File: src/rtl/micromind_pkg.sv
// Shared definitions for micromind and its consumer-side change logger.
package micromind_pkg;

  localparam int VALUE_W  = 8;
  localparam int TS_W_DEF = 16;

  typedef struct packed {
    logic [VALUE_W-1:0]  value;
    logic [TS_W_DEF-1:0] stamp;
  } rec_t;

endpackage

File: src/rtl/value_monitor_if.sv
// Show-ahead read port of the value change log: head record plus valid/ready.
interface value_monitor_if #(
  parameter int TS_W = micromind_pkg::TS_W_DEF
);
  import micromind_pkg::*;

  logic               out_valid;
  logic               out_ready;
  logic [VALUE_W-1:0] out_value;
  logic [TS_W-1:0]    out_stamp;

  modport master (output out_valid, output out_value, output out_stamp, input out_ready);
  modport slave  (input out_valid, input out_value, input out_stamp, output out_ready);

endinterface

File: src/rtl/value_fifo.sv
// Synchronous FIFO with show-ahead head, occupancy count, and push-when-full
// accepted only if a pop frees the slot on the same edge.
module value_fifo #(
  parameter int DEPTH = 8,
  parameter int W     = 24
) (
  input  logic                   clk,
  input  logic                   reset,
  input  logic                   i_push,
  input  logic [W-1:0]           i_din,
  input  logic                   i_ready,
  output logic                   o_valid,
  output logic [W-1:0]           o_dout,
  output logic [$clog2(DEPTH):0] o_level,
  output logic                   o_push_ok
);

  localparam int AW = $clog2(DEPTH);

  logic [W-1:0]  r_mem [DEPTH];
  logic [AW-1:0] r_wptr;
  logic [AW-1:0] r_rptr;
  logic [AW:0]   r_level;
  logic          w_full;
  logic          w_pop;

  assign w_full    = (r_level == (AW+1)'(DEPTH));
  assign o_valid   = (r_level != '0);
  assign w_pop     = o_valid && i_ready;
  assign o_push_ok = i_push && (!w_full || w_pop);
  assign o_dout    = r_mem[r_rptr];
  assign o_level   = r_level;

  always_ff @(posedge clk) begin
    if (reset) begin
      r_wptr  <= '0;
      r_rptr  <= '0;
      r_level <= '0;
      for (int i = 0; i < DEPTH; i++) r_mem[i] <= '0;
    end else begin
      if (o_push_ok) begin
        r_mem[r_wptr] <= i_din;
        r_wptr        <= r_wptr + 1'b1;
      end
      if (w_pop) r_rptr <= r_rptr + 1'b1;
      if (o_push_ok && !w_pop)      r_level <= r_level + 1'b1;
      else if (!o_push_ok && w_pop) r_level <= r_level - 1'b1;
    end
  end

endmodule

File: src/rtl/value_monitor.sv
// Logs every change of micromind's value output with a cycle timestamp.
// Define VALUE_MONITOR_FILTER_EN to require two equal consecutive samples.
module value_monitor
  import micromind_pkg::*;
#(
  parameter int DEPTH = 8,
  parameter int TS_W  = TS_W_DEF
) (
  input  logic                   clk,
  input  logic                   reset,
  input  logic [VALUE_W-1:0]     value_in,
  value_monitor_if.master        rd,
  output logic [$clog2(DEPTH):0] level,
  output logic                   overflow
);

  localparam int REC_W = VALUE_W + TS_W;

  logic [TS_W-1:0]    r_cyc;
  logic               r_first;
  logic [VALUE_W-1:0] r_last;
  logic [VALUE_W-1:0] r_val_p1;
  logic [TS_W-1:0]    r_ts_p1;
  logic               r_overflow;
  logic               w_det;
  logic               w_push;
  logic               w_push_ok;
  logic [REC_W-1:0]   w_rec;
  logic [REC_W-1:0]   w_head;

  always_ff @(posedge clk) begin
    if (reset) r_cyc <= '0;
    else       r_cyc <= r_cyc + 1'b1;
  end

  // Stage 1: sample value and timestamp every edge
  always_ff @(posedge clk) begin
    r_val_p1 <= value_in;
    r_ts_p1  <= r_cyc;
  end

`ifdef VALUE_MONITOR_FILTER_EN
  logic               r_vld_p1;
  logic               r_chg_p2;
  logic [VALUE_W-1:0] r_val_p2;
  logic [TS_W-1:0]    r_ts_p2;

  // A value counts only once the current input matches the previous sample.
  assign w_det = r_vld_p1 && (value_in == r_val_p1) && (r_first || (value_in != r_last));

  always_ff @(posedge clk) begin
    if (reset) begin
      r_vld_p1 <= 1'b0;
      r_first  <= 1'b1;
      r_last   <= '0;
      r_chg_p2 <= 1'b0;
    end else begin
      r_vld_p1 <= 1'b1;
      r_chg_p2 <= w_det;
      if (w_det) begin
        r_first <= 1'b0;
        r_last  <= value_in;
      end
    end
  end

  // Stage 2: confirmed record, stamped with its first sample
  always_ff @(posedge clk) begin
    r_val_p2 <= r_val_p1;
    r_ts_p2  <= r_ts_p1;
  end

  assign w_push = r_chg_p2;
  assign w_rec  = {r_val_p2, r_ts_p2};
`else
  logic r_chg_p1;

  assign w_det = r_first || (value_in != r_last);

  always_ff @(posedge clk) begin
    if (reset) begin
      r_first  <= 1'b1;
      r_last   <= '0;
      r_chg_p1 <= 1'b0;
    end else begin
      r_first  <= 1'b0;
      r_last   <= value_in;
      r_chg_p1 <= w_det;
    end
  end

  assign w_push = r_chg_p1;
  assign w_rec  = {r_val_p1, r_ts_p1};
`endif

  // Push stage: store the record or flag its loss
  value_fifo #(
    .DEPTH (DEPTH),
    .W     (REC_W)
  ) u_fifo (
    .clk       (clk),
    .reset     (reset),
    .i_push    (w_push),
    .i_din     (w_rec),
    .i_ready   (rd.out_ready),
    .o_valid   (rd.out_valid),
    .o_dout    (w_head),
    .o_level   (level),
    .o_push_ok (w_push_ok)
  );

  always_ff @(posedge clk) begin
    if (reset)                      r_overflow <= 1'b0;
    else if (w_push && !w_push_ok)  r_overflow <= 1'b1;
  end

  assign overflow     = r_overflow;
  assign rd.out_value = w_head[REC_W-1:TS_W];
  assign rd.out_stamp = w_head[TS_W-1:0];

endmodule

File: src/flat_wrapper.sv
// flat-port wrapper written by rule: the top's interface ports become plain ports
module value_monitor_flat import micromind_pkg::*;
#(
  parameter int DEPTH = 8,
  parameter int TS_W  = TS_W_DEF
)
  (clk, reset, value_in, level, overflow, rd_out_valid, rd_out_value, rd_out_stamp, rd_out_ready);
  value_monitor_if #(.TS_W(TS_W)) rd_i ();
  input  logic clk;
  input  logic reset;
  input  logic [VALUE_W-1:0] value_in;
  output logic [$clog2(DEPTH):0] level;
  output logic overflow;
  output wire logic [$bits(rd_i.out_valid)-1:0] rd_out_valid;
  output wire logic [$bits(rd_i.out_value)-1:0] rd_out_value;
  output wire logic [$bits(rd_i.out_stamp)-1:0] rd_out_stamp;
  input wire logic [$bits(rd_i.out_ready)-1:0] rd_out_ready;
  assign rd_out_valid = rd_i.out_valid;
  assign rd_out_value = rd_i.out_value;
  assign rd_out_stamp = rd_i.out_stamp;
  assign rd_i.out_ready = rd_out_ready;
  value_monitor #(.DEPTH(DEPTH), .TS_W(TS_W)) u_core (.clk(clk), .reset(reset), .value_in(value_in), .rd(rd_i), .level(level), .overflow(overflow));
endmodule
File: config.mk
export PLATFORM = ihp-sg13g2
export DESIGN_NAME = value_monitor_flat
export DESIGN_NICKNAME = d
export VERILOG_FILES = /design/src/rtl/micromind_pkg.sv /design/src/rtl/value_monitor_if.sv /design/src/rtl/value_fifo.sv /design/src/rtl/value_monitor.sv /design/src/flat_wrapper.sv
export SDC_FILE = /design/constraint.sdc
export NUM_CORES = 1
export LEC_CHECK = 0
export BUFFER_PORTS_ARGS = -buffer_cell sg13g2_buf_2
export CORE_MARGIN = 20
export CORE_UTILIZATION = 61
export DETAILED_ROUTE_END_ITERATION = 12
export PLACE_DENSITY = 0.84
export SYNTH_ARGS = -nofsm -noshare
export SYNTH_HDL_FRONTEND = slang
export SYNTH_HIERARCHICAL = 1
export SYNTH_SLANG_ARGS = --single-unit
File: constraint.sdc
create_clock -name clk -period 1.6 [get_ports clk]
set_clock_uncertainty 0.1 [all_clocks]
set_input_delay 0.4 -clock clk [delete_from_list [all_inputs] [get_ports clk]]
set_output_delay 0.4 -clock clk [all_outputs]
set_load 0.05 [all_outputs]
==> flow_summary_export.csv, run 1 <==
group,metric,value,unit
status,status,"finished, violations left",
status,violations,"setup timing",
logic_synthesis,syn_inst,992,
global_routing,gr-total-overflow,0,
finish,multi_input_area,9140,um2
finish,final-seq-area,12500,um2
global_routing,grt_start_max_net_pins,9,
logic_synthesis,synth.most_common_cell,"dfrbpq_1",
logic_synthesis,synth_common_cells,"256 x dfrbpq_1, 204 x nor2b_1, 169 x mux2_1, 59 x nand2_1, 48 x mux4_1",
logic_synthesis,yosysSeqAreaShare,55.0,%
worst_hold_path,hp-class,"register to register",
timing,drv_fanout,0,
timing,fin_tns_setup,-1700,ps
clocking,cts_max_level,3,
routing,postRouteAntennaNets,0,
routing,drc,0,
worst_setup_path,cp.required,1100,ps
logic_synthesis,synthTopCellsByArea,"dfrbpq_1 55%, mux2_1 13%, nor2b_1 8.1%",
logic_synthesis,yosysWarnings,5,
clocking,insertion_delay,290,ps
worst_setup_path,crit_fanout,8,
routing,wl_per_cell,26.2,um
logic_synthesis,synthSimpleGateAreaFrac,12.9,%
clocking,cts.sinks,256,
die,rows,50,
timing,tightest_slew,368,ps
worst_setup_path,end_kind,"output pin",
routing,vias,7763,
pwr,max-vdd-ir-drop,10.6,mV
die,io_pins,41,
die,fp.dieH,233,um
logic_synthesis,synth_top_area_cell,"dfrbpq_1",
logic_synthesis,netlist_area,22800,um2
logic_synthesis,synth_comb_area_leader,"multiplexers",
die,core_area,36500,um2
timing,drv_slew,0,
die,die_x,233,um
logic_synthesis,synth-xor-area-share,1.91,%
place,gp_congestion,0.488,
worst_setup_path,timing_worst_setup_path_type,"register to output pin",
timing,layout_setup_ws,-94.3,ps
clocking,cts_tree,"done",
timing,post-route-period-util,106,%
place,dpl.cell_count,1317,
timing,fmax,0.590,GHz
global_routing,grtUsageTotal,8.75,%
routing,drt-pass1-iter-count,5,
worst_setup_path,start_kind,"register",
routing,routed_wl,35800,um
place,post-dp-hpwl,26000,um
routing,viasPerCell,5.68,
logic_synthesis,synth_ff_type,"dfrbpq_1",
timing,rsz0062_at_grt,"true",
die,initial_utilization,62.5,%
timing,finalHoldViolCount,0,
finish,diodes,0,
logic_synthesis,synth_cell_type_count,35,
timing,hold_slack,115,ps
die,die-area,54400,um2
clocking,cts.path.max_buffers,3,
global_routing,antenna_found_initial,0,
flow_run,maxCapViolations,0,
logic_synthesis,ys_ff_latch,256,
timing,setup_viol,24,
clocking,path_clk_slew,20,ps
pwr,power.leakage,785,nW
clocking,cts_root_buf,"buf_8",
global_routing,first_global_vias,8265,
die,nWellTaps,0,
logic_synthesis,synth_compound_area_share,1.62,%
finish,utilization,75.1,%
routing,drtIter0Drc,369,
pwr,p_per_area,539,nW/um2
clocking,cts_inserted_buffers,41,
finish,drive_gt1_share,12.8,%
global_routing,grt_pass1_wl,56600,um
finish,fin_nets,1379,
timing,finalCriticalPeriod,1690,ps
worst_setup_path,arrival,1190,ps
logic_synthesis,avgSynthCellArea,23.0,um2
place,io_buffers,40,
finish,syn_to_final_growth,20.1,%
finish,nFillCells,1358,
logic_synthesis,synth.mux.area_fraction,23.6,%
timing,max_slew_margin,85.3,%
finish,stdcell_count,1366,
logic_synthesis,netlist.area_leader.share,55.0,%
## through the flow
step                setup slack, ps  total power, mW  instance area (um2)
finish                        -94.3             14.8                27400
floorplan                     -34.1             9.52                24600
global route                   -163             15.1                27400
detailed placement             20.4             9.71                25200
global placement               50.9             9.69                25200
CTS                            -114             14.8                27300
## routing by layer
metal,wire length [um],up-vias,track usage [%]
Metal1,-,4158,-
Metal2,20500,3523,22.9
Metal3,14900,82,13.2
Metal4,427,0,0
Metal5,0,-,0
## final cells by class
class	count	area share [%]
Multi-Input combinational cell	643	33.4
Inverter	8	0.159
Timing Repair Buffer	162	7.79
Clock buffer	41	6.08
Tie cell	256	6.79
Sequential cell	256	45.8
## power by group
part | switching [mW] | internal [mW] | total [mW]
combinational | 0.435 | 0.410 | 0.845
sequential | 0.0649 | 8.79 | 8.86
clock | 1.75 | 3.31 | 5.06
## timing repair
| action | CTS | global route |
|---|---|---|
| setup buffers | 5 | 3 |
| pin swaps | 1 | 0 |
| gates resized for setup | 51 | 9 |
| setup endpoints to repair | 25 | 24 |
| endpoints found under the hold margin | 0 | 0 |
| hold buffers | 0 | 0 |
## cells by family after synthesis
group	count (synthesis)
DFF	256
other	2
AOI/OAI and AO/OA	38
xor gates and xnor gates	30
buffers and inverters	91
and+or+nand+nor	334
muxes	241
## placed cells by master (no fill, tap or decap), types with 31 or more instances in the layout
| cell type | instances |
|---|---|
| mux4_1 | 48 |
| a21oi_1 | 31 |
| mux2_1 | 164 |
| nor2b_1 | 204 |
| nand2_1 | 59 |
| buf_1 | 67 |
| dfrbpq_1 | 253 |
| buf_2 | 34 |
| tiehi | 256 |
| buf_16 | 37 |
| buf_8 | 42 |
## sequential cells by signal (all words and copies together) (netlist names), named ones only
signal / flops
u_core/overflow: 1
u_core/r_chg_p1: 1
u_core/r_cyc: 16
u_core/r_first: 1
u_core/r_last: 8
u_core/r_ts_p1: 16
u_core/r_val_p1: 8
u_core/u_fifo/o_level: 4
u_core/u_fifo/r_mem: 192
u_core/u_fifo/r_rptr: 3
u_core/u_fifo/r_wptr: 3
## critical path, cell delays in order (launching register included)
cell      delay [ps]
dfrbpq_2         220
buf_16           110
buf_16            80
mux4_1           220
mux2_2           170
buf_8            100
## final timing paths
kind                                          startpoint                        end  slack [ps]  cells after the start
worst min register to register          u_core/r_cyc[15]         u_core/r_ts_p1[15]         120                      0
worst max register to register  u_core/u_fifo/o_level[2]  u_core/u_fifo/r_mem[0][7]         190                      6
worst max-delay path                            register            rd_out_value[4]         -90                      5
worst min-delay path                    u_core/r_cyc[15]         u_core/r_ts_p1[15]         120                      0
Power figures use the tool's default switching activity.
==> run 2: changes to the inputs <==
--- a/config.mk
+++ b/config.mk
@@ -5,11 +5,12 @@
 export SDC_FILE = /design/constraint.sdc
 export NUM_CORES = 1
 export LEC_CHECK = 0
-export BUFFER_PORTS_ARGS = -buffer_cell sg13g2_buf_2
+export BUFFER_PORTS_ARGS = -buffer_cell sg13g2_buf_4
 export CORE_MARGIN = 20
 export CORE_UTILIZATION = 61
 export DETAILED_ROUTE_END_ITERATION = 12
 export PLACE_DENSITY = 0.84
+export SLEW_MARGIN = 20
 export SYNTH_ARGS = -nofsm -noshare
 export SYNTH_HDL_FRONTEND = slang
 export SYNTH_HIERARCHICAL = 1
==> run 2 against run 1 <==
The flow still finishes with violations (setup timing). Hold slack worse by 7.8 ps. Register-to-register slack worse by 70 ps. First-iteration DRC count is 0.54% higher. Sequential power hardly changed. Final cell count is 0.59% lower. Via count is 0.71% higher. Non-clock buffer count is 8 lower. Clock-buffer cell count stayed put. Sequential cell count stayed put.
==> flow_summary_export.csv, run 2 (synthesis gave the netlist of run 1 again) <==
group,metric,value,unit
die,initial_utilization,62.5,%
routing,drc,0,
place,io_buffers,40,
place,dpl.cell_count,1315,
finish,nFillCells,1370,
finish,final_common_cell,"tiehi",
worst_setup_path,arrival,1210,ps
finish,largest_register_ffs,192,
timing,max_slew_margin,86.5,%
timing,tightest_slew,339,ps
clocking,cts.sinks,256,
clocking,cts_max_level,3,
timing,finalHoldViolCount,0,
worst_setup_path,start_kind,"register",
timing,hold_slack,108,ps
place,gp_congestion,0.487,
finish,reg_top3,"u_core/u_fifo/r_mem x192, u_core/r_cyc x16, u_core/r_ts_p1 x16",
routing,vias,7818,
finish,final-seq-area,12500,um2
finish,drive_gt1_share,12.7,%
clocking,insertion_delay,290,ps
timing,drv_fanout,0,
routing,viasPerCell,5.76,
status,violations,"setup timing",
die,nWellTaps,0,
die,fp.dieH,233,um
place,post-dp-hpwl,26900,um
timing,post-route-period-util,107,%
finish,fin_nets,1371,
routing,routed_wl,37300,um
routing,drtIter0Drc,371,
pwr,p_per_area,542,nW/um2
global_routing,antenna_found_initial,0,
global_routing,first_global_vias,8271,
clocking,cts_tree,"done",
global_routing,grt_pass1_wl,58200,um
worst_setup_path,crit_fanout,6,
worst_hold_path,hp-class,"input port to register",
timing,setup_viol,24,
global_routing,gr-total-overflow,0,
clocking,cts_inserted_buffers,41,
global_routing,grtUsageTotal,9.06,%
clocking,cts_root_buf,"buf_8",
pwr,power.leakage,780,nW
routing,drt-pass1-iter-count,4,
timing,fmax,0.585,GHz
pwr,max-vdd-ir-drop,8.20,mV
timing,drv_slew,0,
finish,multi_input_area,9140,um2
status,status,"finished, violations left",
timing,rsz0062_at_grt,"true",
finish,syn_to_final_growth,20.2,%
clocking,ctsHoldBuffers,0,
finish,regMostFlops,"u_core/u_fifo/r_mem",
worst_setup_path,timing_worst_setup_path_type,"register to output pin",
flow_run,maxCapViolations,0,
timing,layout_setup_ws,-110,ps
die,io_pins,41,
finish,mostFrequentLayoutCells,"256 x tiehi, 253 x dfrbpq_1, 204 x nor2b_1",
finish,diodes,0,
clocking,cts.path.max_buffers,3,
worst_setup_path,end_kind,"output pin",
timing,fin_tns_setup,-1650,ps
global_routing,grt_start_max_net_pins,9,
clocking,path_clk_slew,20,ps
die,die-area,54400,um2
die,die_x,233,um
worst_setup_path,cp.required,1100,ps
routing,postRouteAntennaNets,0,
finish,stdcell_count,1358,
timing,finalCriticalPeriod,1710,ps
die,rows,50,
die,core_area,36500,um2
routing,wl_per_cell,27.5,um
-- run 2: cell count changes in the layout (fill, tap and decap cells not counted), sizes merged --
cell  previous run  this run
buf            203       195
-- run 2: timing repair --
action / CTS / global route
gates resized for setup: 31 / 9
pin swaps: 0 / 1
setup buffers: 0 / 2
endpoints found under the setup margin: 24 / 25
-- run 2: through the flow --
stage          worst slack (ps)  power (mW)  util (%)  area, um2
2_1_floorplan             -34.1        9.52         -      24600
3_3_place_gp               87.3        9.71      69.7      25400
3_5_place_dp               65.4        9.73      69.7      25400
4_1_cts                    -122        14.8      74.8      27300
5_1_grt                    -182        15.1      75.1      27400
6_report                   -110        14.8      75.1      27400
-- run 2: routing by layer --
layer / vias up / GRT usage, % / routed length, um
Metal5: - / 0 / 0
Metal4: 0 / 0 / 690
Metal3: 109 / 13.4 / 15300
Metal2: 3565 / 24.0 / 21300
Metal1: 4144 / - / -
-- run 2: area by class of cell --
type	count	area share [%]
flip-flops and latches	256	45.8
multi-input cells	643	33.4
clock buffers	41	6.07
tie cells	256	6.78
repair buffers	154	7.82
inverters	8	0.159
-- run 2: where the power goes --
part	internal, mW	switching, mW
Sequential	8.79	0.0703
Clock	3.31	1.80
Combinational	0.424	0.435
Total	12.5	2.30
-- run 2: final timing paths --
| check | start | end | slack (ps) | cells after the start |
|---|---|---|---|---|
| worst max-delay path | register | rd_out_stamp[2] | -110 | 5 |
| worst min-delay path | value_in[1] | u_core/r_val_p1[1] | 110 | 1 |
| worst max register to register | u_core/u_fifo/o_level[1] | u_core/u_fifo/r_mem[0][13] | 120 | 6 |
| worst min register to register | u_core/r_cyc[15] | u_core/r_ts_p1[15] | 120 | 0 |
-- run 2: critical path, stage by stage, from the launching register on --
cell      delay, ps
dfrbpq_2        200
buf_8           110
buf_1           100
mux4_1          250
mux2_2          170
buf_8           100
==> run 3: changes to the inputs <==
--- a/config.mk
+++ b/config.mk
@@ -6,10 +6,12 @@
 export NUM_CORES = 1
 export LEC_CHECK = 0
 export BUFFER_PORTS_ARGS = -buffer_cell sg13g2_buf_4
+export CELL_PAD_IN_SITES_DETAIL_PLACEMENT = 1
+export CELL_PAD_IN_SITES_GLOBAL_PLACEMENT = 1
 export CORE_MARGIN = 20
-export CORE_UTILIZATION = 61
+export CORE_UTILIZATION = 52
 export DETAILED_ROUTE_END_ITERATION = 12
-export PLACE_DENSITY = 0.84
+export PLACE_DENSITY = 0.83
 export SLEW_MARGIN = 20
 export SYNTH_ARGS = -nofsm -noshare
 export SYNTH_HDL_FRONTEND = slang
==> run 3 against run 2 <==
The run still ends with setup timing unresolved. Cell area increased by 0.23%. Final cell count increased by 0.44%. Die area increased by 14%. Utilization decreased by 11 points. Critical path type unchanged. Largest cell class unchanged. Largest power group unchanged. Highest routed layer unchanged.
==> flow_summary_export.csv, run 3 (synthesis gave the netlist of run 1 again) <==
group,metric,value,unit
global_routing,grt_start_max_net_pins,9,
finish,regMostFlops,"u_core/u_fifo/r_mem",
timing,drv_fanout,0,
routing,drc,0,
die,nWellTaps,0,
place,post-dp-hpwl,29800,um
pwr,power.leakage,1010,nW
worst_setup_path,worst_r2r_startpoint,"u_core/u_fifo/o_level[0]",
routing,wl_per_cell,30.4,um
clocking,path_clk_slew,30,ps
flow_run,maxCapViolations,0,
die,io_pins,41,
global_routing,grtUsageTotal,8.97,%
worst_setup_path,cp.required,1100,ps
routing,drtIter0Drc,378,
timing,fmax,0.589,GHz
finish,stdcell_count,1364,
finish,mostFrequentLayoutCells,"256 x tiehi, 253 x dfrbpq_1, 204 x nor2b_1",
timing,finalCriticalPeriod,1700,ps
die,fp.dieH,249,um
place,dp_slack,-1.06,ps
pwr,swShare,15.8,%
status,status,"finished, violations left",
timing,drv_slew,0,
finish,design_area,27500,um2
worst_setup_path,start_kind,"register",
clocking,cts_max_level,3,
worst_setup_path,crit_fanout,6,
routing,drt-pass1-iter-count,4,
place,placed_cell_area,25400,um2
finish,final_common_cell,"tiehi",
worst_setup_path,timing_worst_setup_path_type,"register to output pin",
timing,layout_setup_ws,-98.6,ps
routing,vias,7891,
worst_setup_path,r2r_slack,130,ps
die,rows,54,
finish,fin_nets,1377,
timing,post-route-period-util,106,%
clocking,cts_inserted_buffers,41,
global_routing,antenna_found_initial,0,
finish,utilization,64.4,%
global_routing,gr-total-overflow,0,
die,die_x,249,um
clocking,cts.sinks,256,
status,violations,"setup timing",
worst_setup_path,end_kind,"output pin",
place,gp_congestion,0.477,
finish,largest_register_ffs,192,
worst_hold_path,hp-class,"input port to register",
timing,setup_viol,24,
clocking,cts_tree,"done",
timing,tightest_slew,367,ps
pwr,pwr-share-clk,34.6,%
timing,rsz0062_at_grt,"true",
die,die-area,62200,um2
pwr,sequentialPowerShare,59.6,%
finish,reg_top3,"u_core/u_fifo/r_mem x192, u_core/r_cyc x16, u_core/r_ts_p1 x16",
timing,finalHoldViolCount,0,
timing,max_slew_margin,85.4,%
global_routing,first_global_vias,8694,
finish,diodes,0,
pwr,max-vdd-ir-drop,11.4,mV
routing,routed_wl,41500,um
pwr,switchingPower,2.36,mW
clocking,cts.path.max_buffers,3,
place,dpl.cell_count,1319,
pwr,p_comb_share,5.8,%
worst_hold_path,min_from,"value_in[4]",
worst_setup_path,r2r_end,"u_core/u_fifo/r_mem[3][7]",
global_routing,grt_pass1_wl,64300,um
worst_hold_path,min_delay_path_depth,1,
finish,drive_gt1_share,12.8,%
place,io_buffers,40,
routing,postRouteAntennaNets,0,
clocking,insertion_delay,290,ps
finish,syn_to_final_growth,20.5,%
worst_setup_path,arrival,1200,ps
pwr,p_per_area,542,nW/um2
worst_hold_path,holdPathEnd,"u_core/r_val_p1[4]",
die,initial_utilization,53.5,%
routing,viasPerCell,5.79,
die,core_area,42600,um2
timing,hold_slack,107,ps
pwr,power.internal,12.5,mW
clocking,cts_root_buf,"buf_8",
worst_setup_path,worstRegToRegCells,5,
-- run 3: cell count changes in the layout (fill, tap and decap cells not counted), sizes merged --
| cell | before | now |
|---|---|---|
| buf | 195 | 201 |
-- run 3: area by class of cell --
cell class	count	area (um2)
fillers	2405	15200
flip-flops and latches	256	12500
multi-input cells	643	9130
repair buffers	160	2210
tie cells	256	1860
clock buffers	41	1660
inverters	8	43.5
-- run 3: worst max path at each step --
| stage | from | endpoint | slack (ps) | cells past startpoint |
|---|---|---|---|---|
| final | register | rd_out_stamp[5] | -100 | 5 |
| after CTS | register | rd_out_stamp[15] | -140 | 5 |
| after global routing | register | rd_out_stamp[12] | -190 | 5 |
| after detailed placement | rd_out_ready | u_core/u_fifo/r_mem[3][7] | -1 | 6 |
| after global placement | rd_out_ready | u_core/u_fifo/r_mem[3][15] | 60 | 6 |
| after floorplan | register | rd_out_stamp[0] | -30 | 5 |
-- run 3: per-stage QoR --
stage | total power [mW] | setup TNS [ps]
floorplan | 9.52 | -682
global placement | 9.72 | 0
detailed placement | 9.74 | -1.06
CTS | 14.9 | -2770
global route | 15.2 | -3610
finish | 14.9 | -1770
-- run 3: critical path: stages, from the launching register on --
cell	delay, ps
dfrbpq_2	210
buf_8	110
buf_16	90
mux4_1	250
mux2_1	130
buf_4	110
-- run 3: power groups by stage --
stage               clock network (mW)  logic [mW]  registers, mW
floorplan                            0       0.608           8.91
global placement                     0       0.792           8.92
detailed placement                   0       0.809           8.93
CTS                               5.18       0.833           8.86
global route                      5.41       0.936           8.87
finish                            5.15       0.866           8.86
-- run 3: timing repair --
action                                  in CTS  in global routing
resized for setup                           28                 10
pin swaps                                    0                  1
setup buffers                                0                  4
hold buffers                                 0                  0
endpoints found under the setup margin      24                 25
-- run 3: per-layer routing --
metal | routed length [um] | GRT usage, % | vias up
Metal3 | 16500 | 12.8 | 98
Metal4 | 713 | 0 | 0
Metal1 | - | - | 4164
Metal2 | 24300 | 24.4 | 3629
Metal5 | 0 | 0 | -
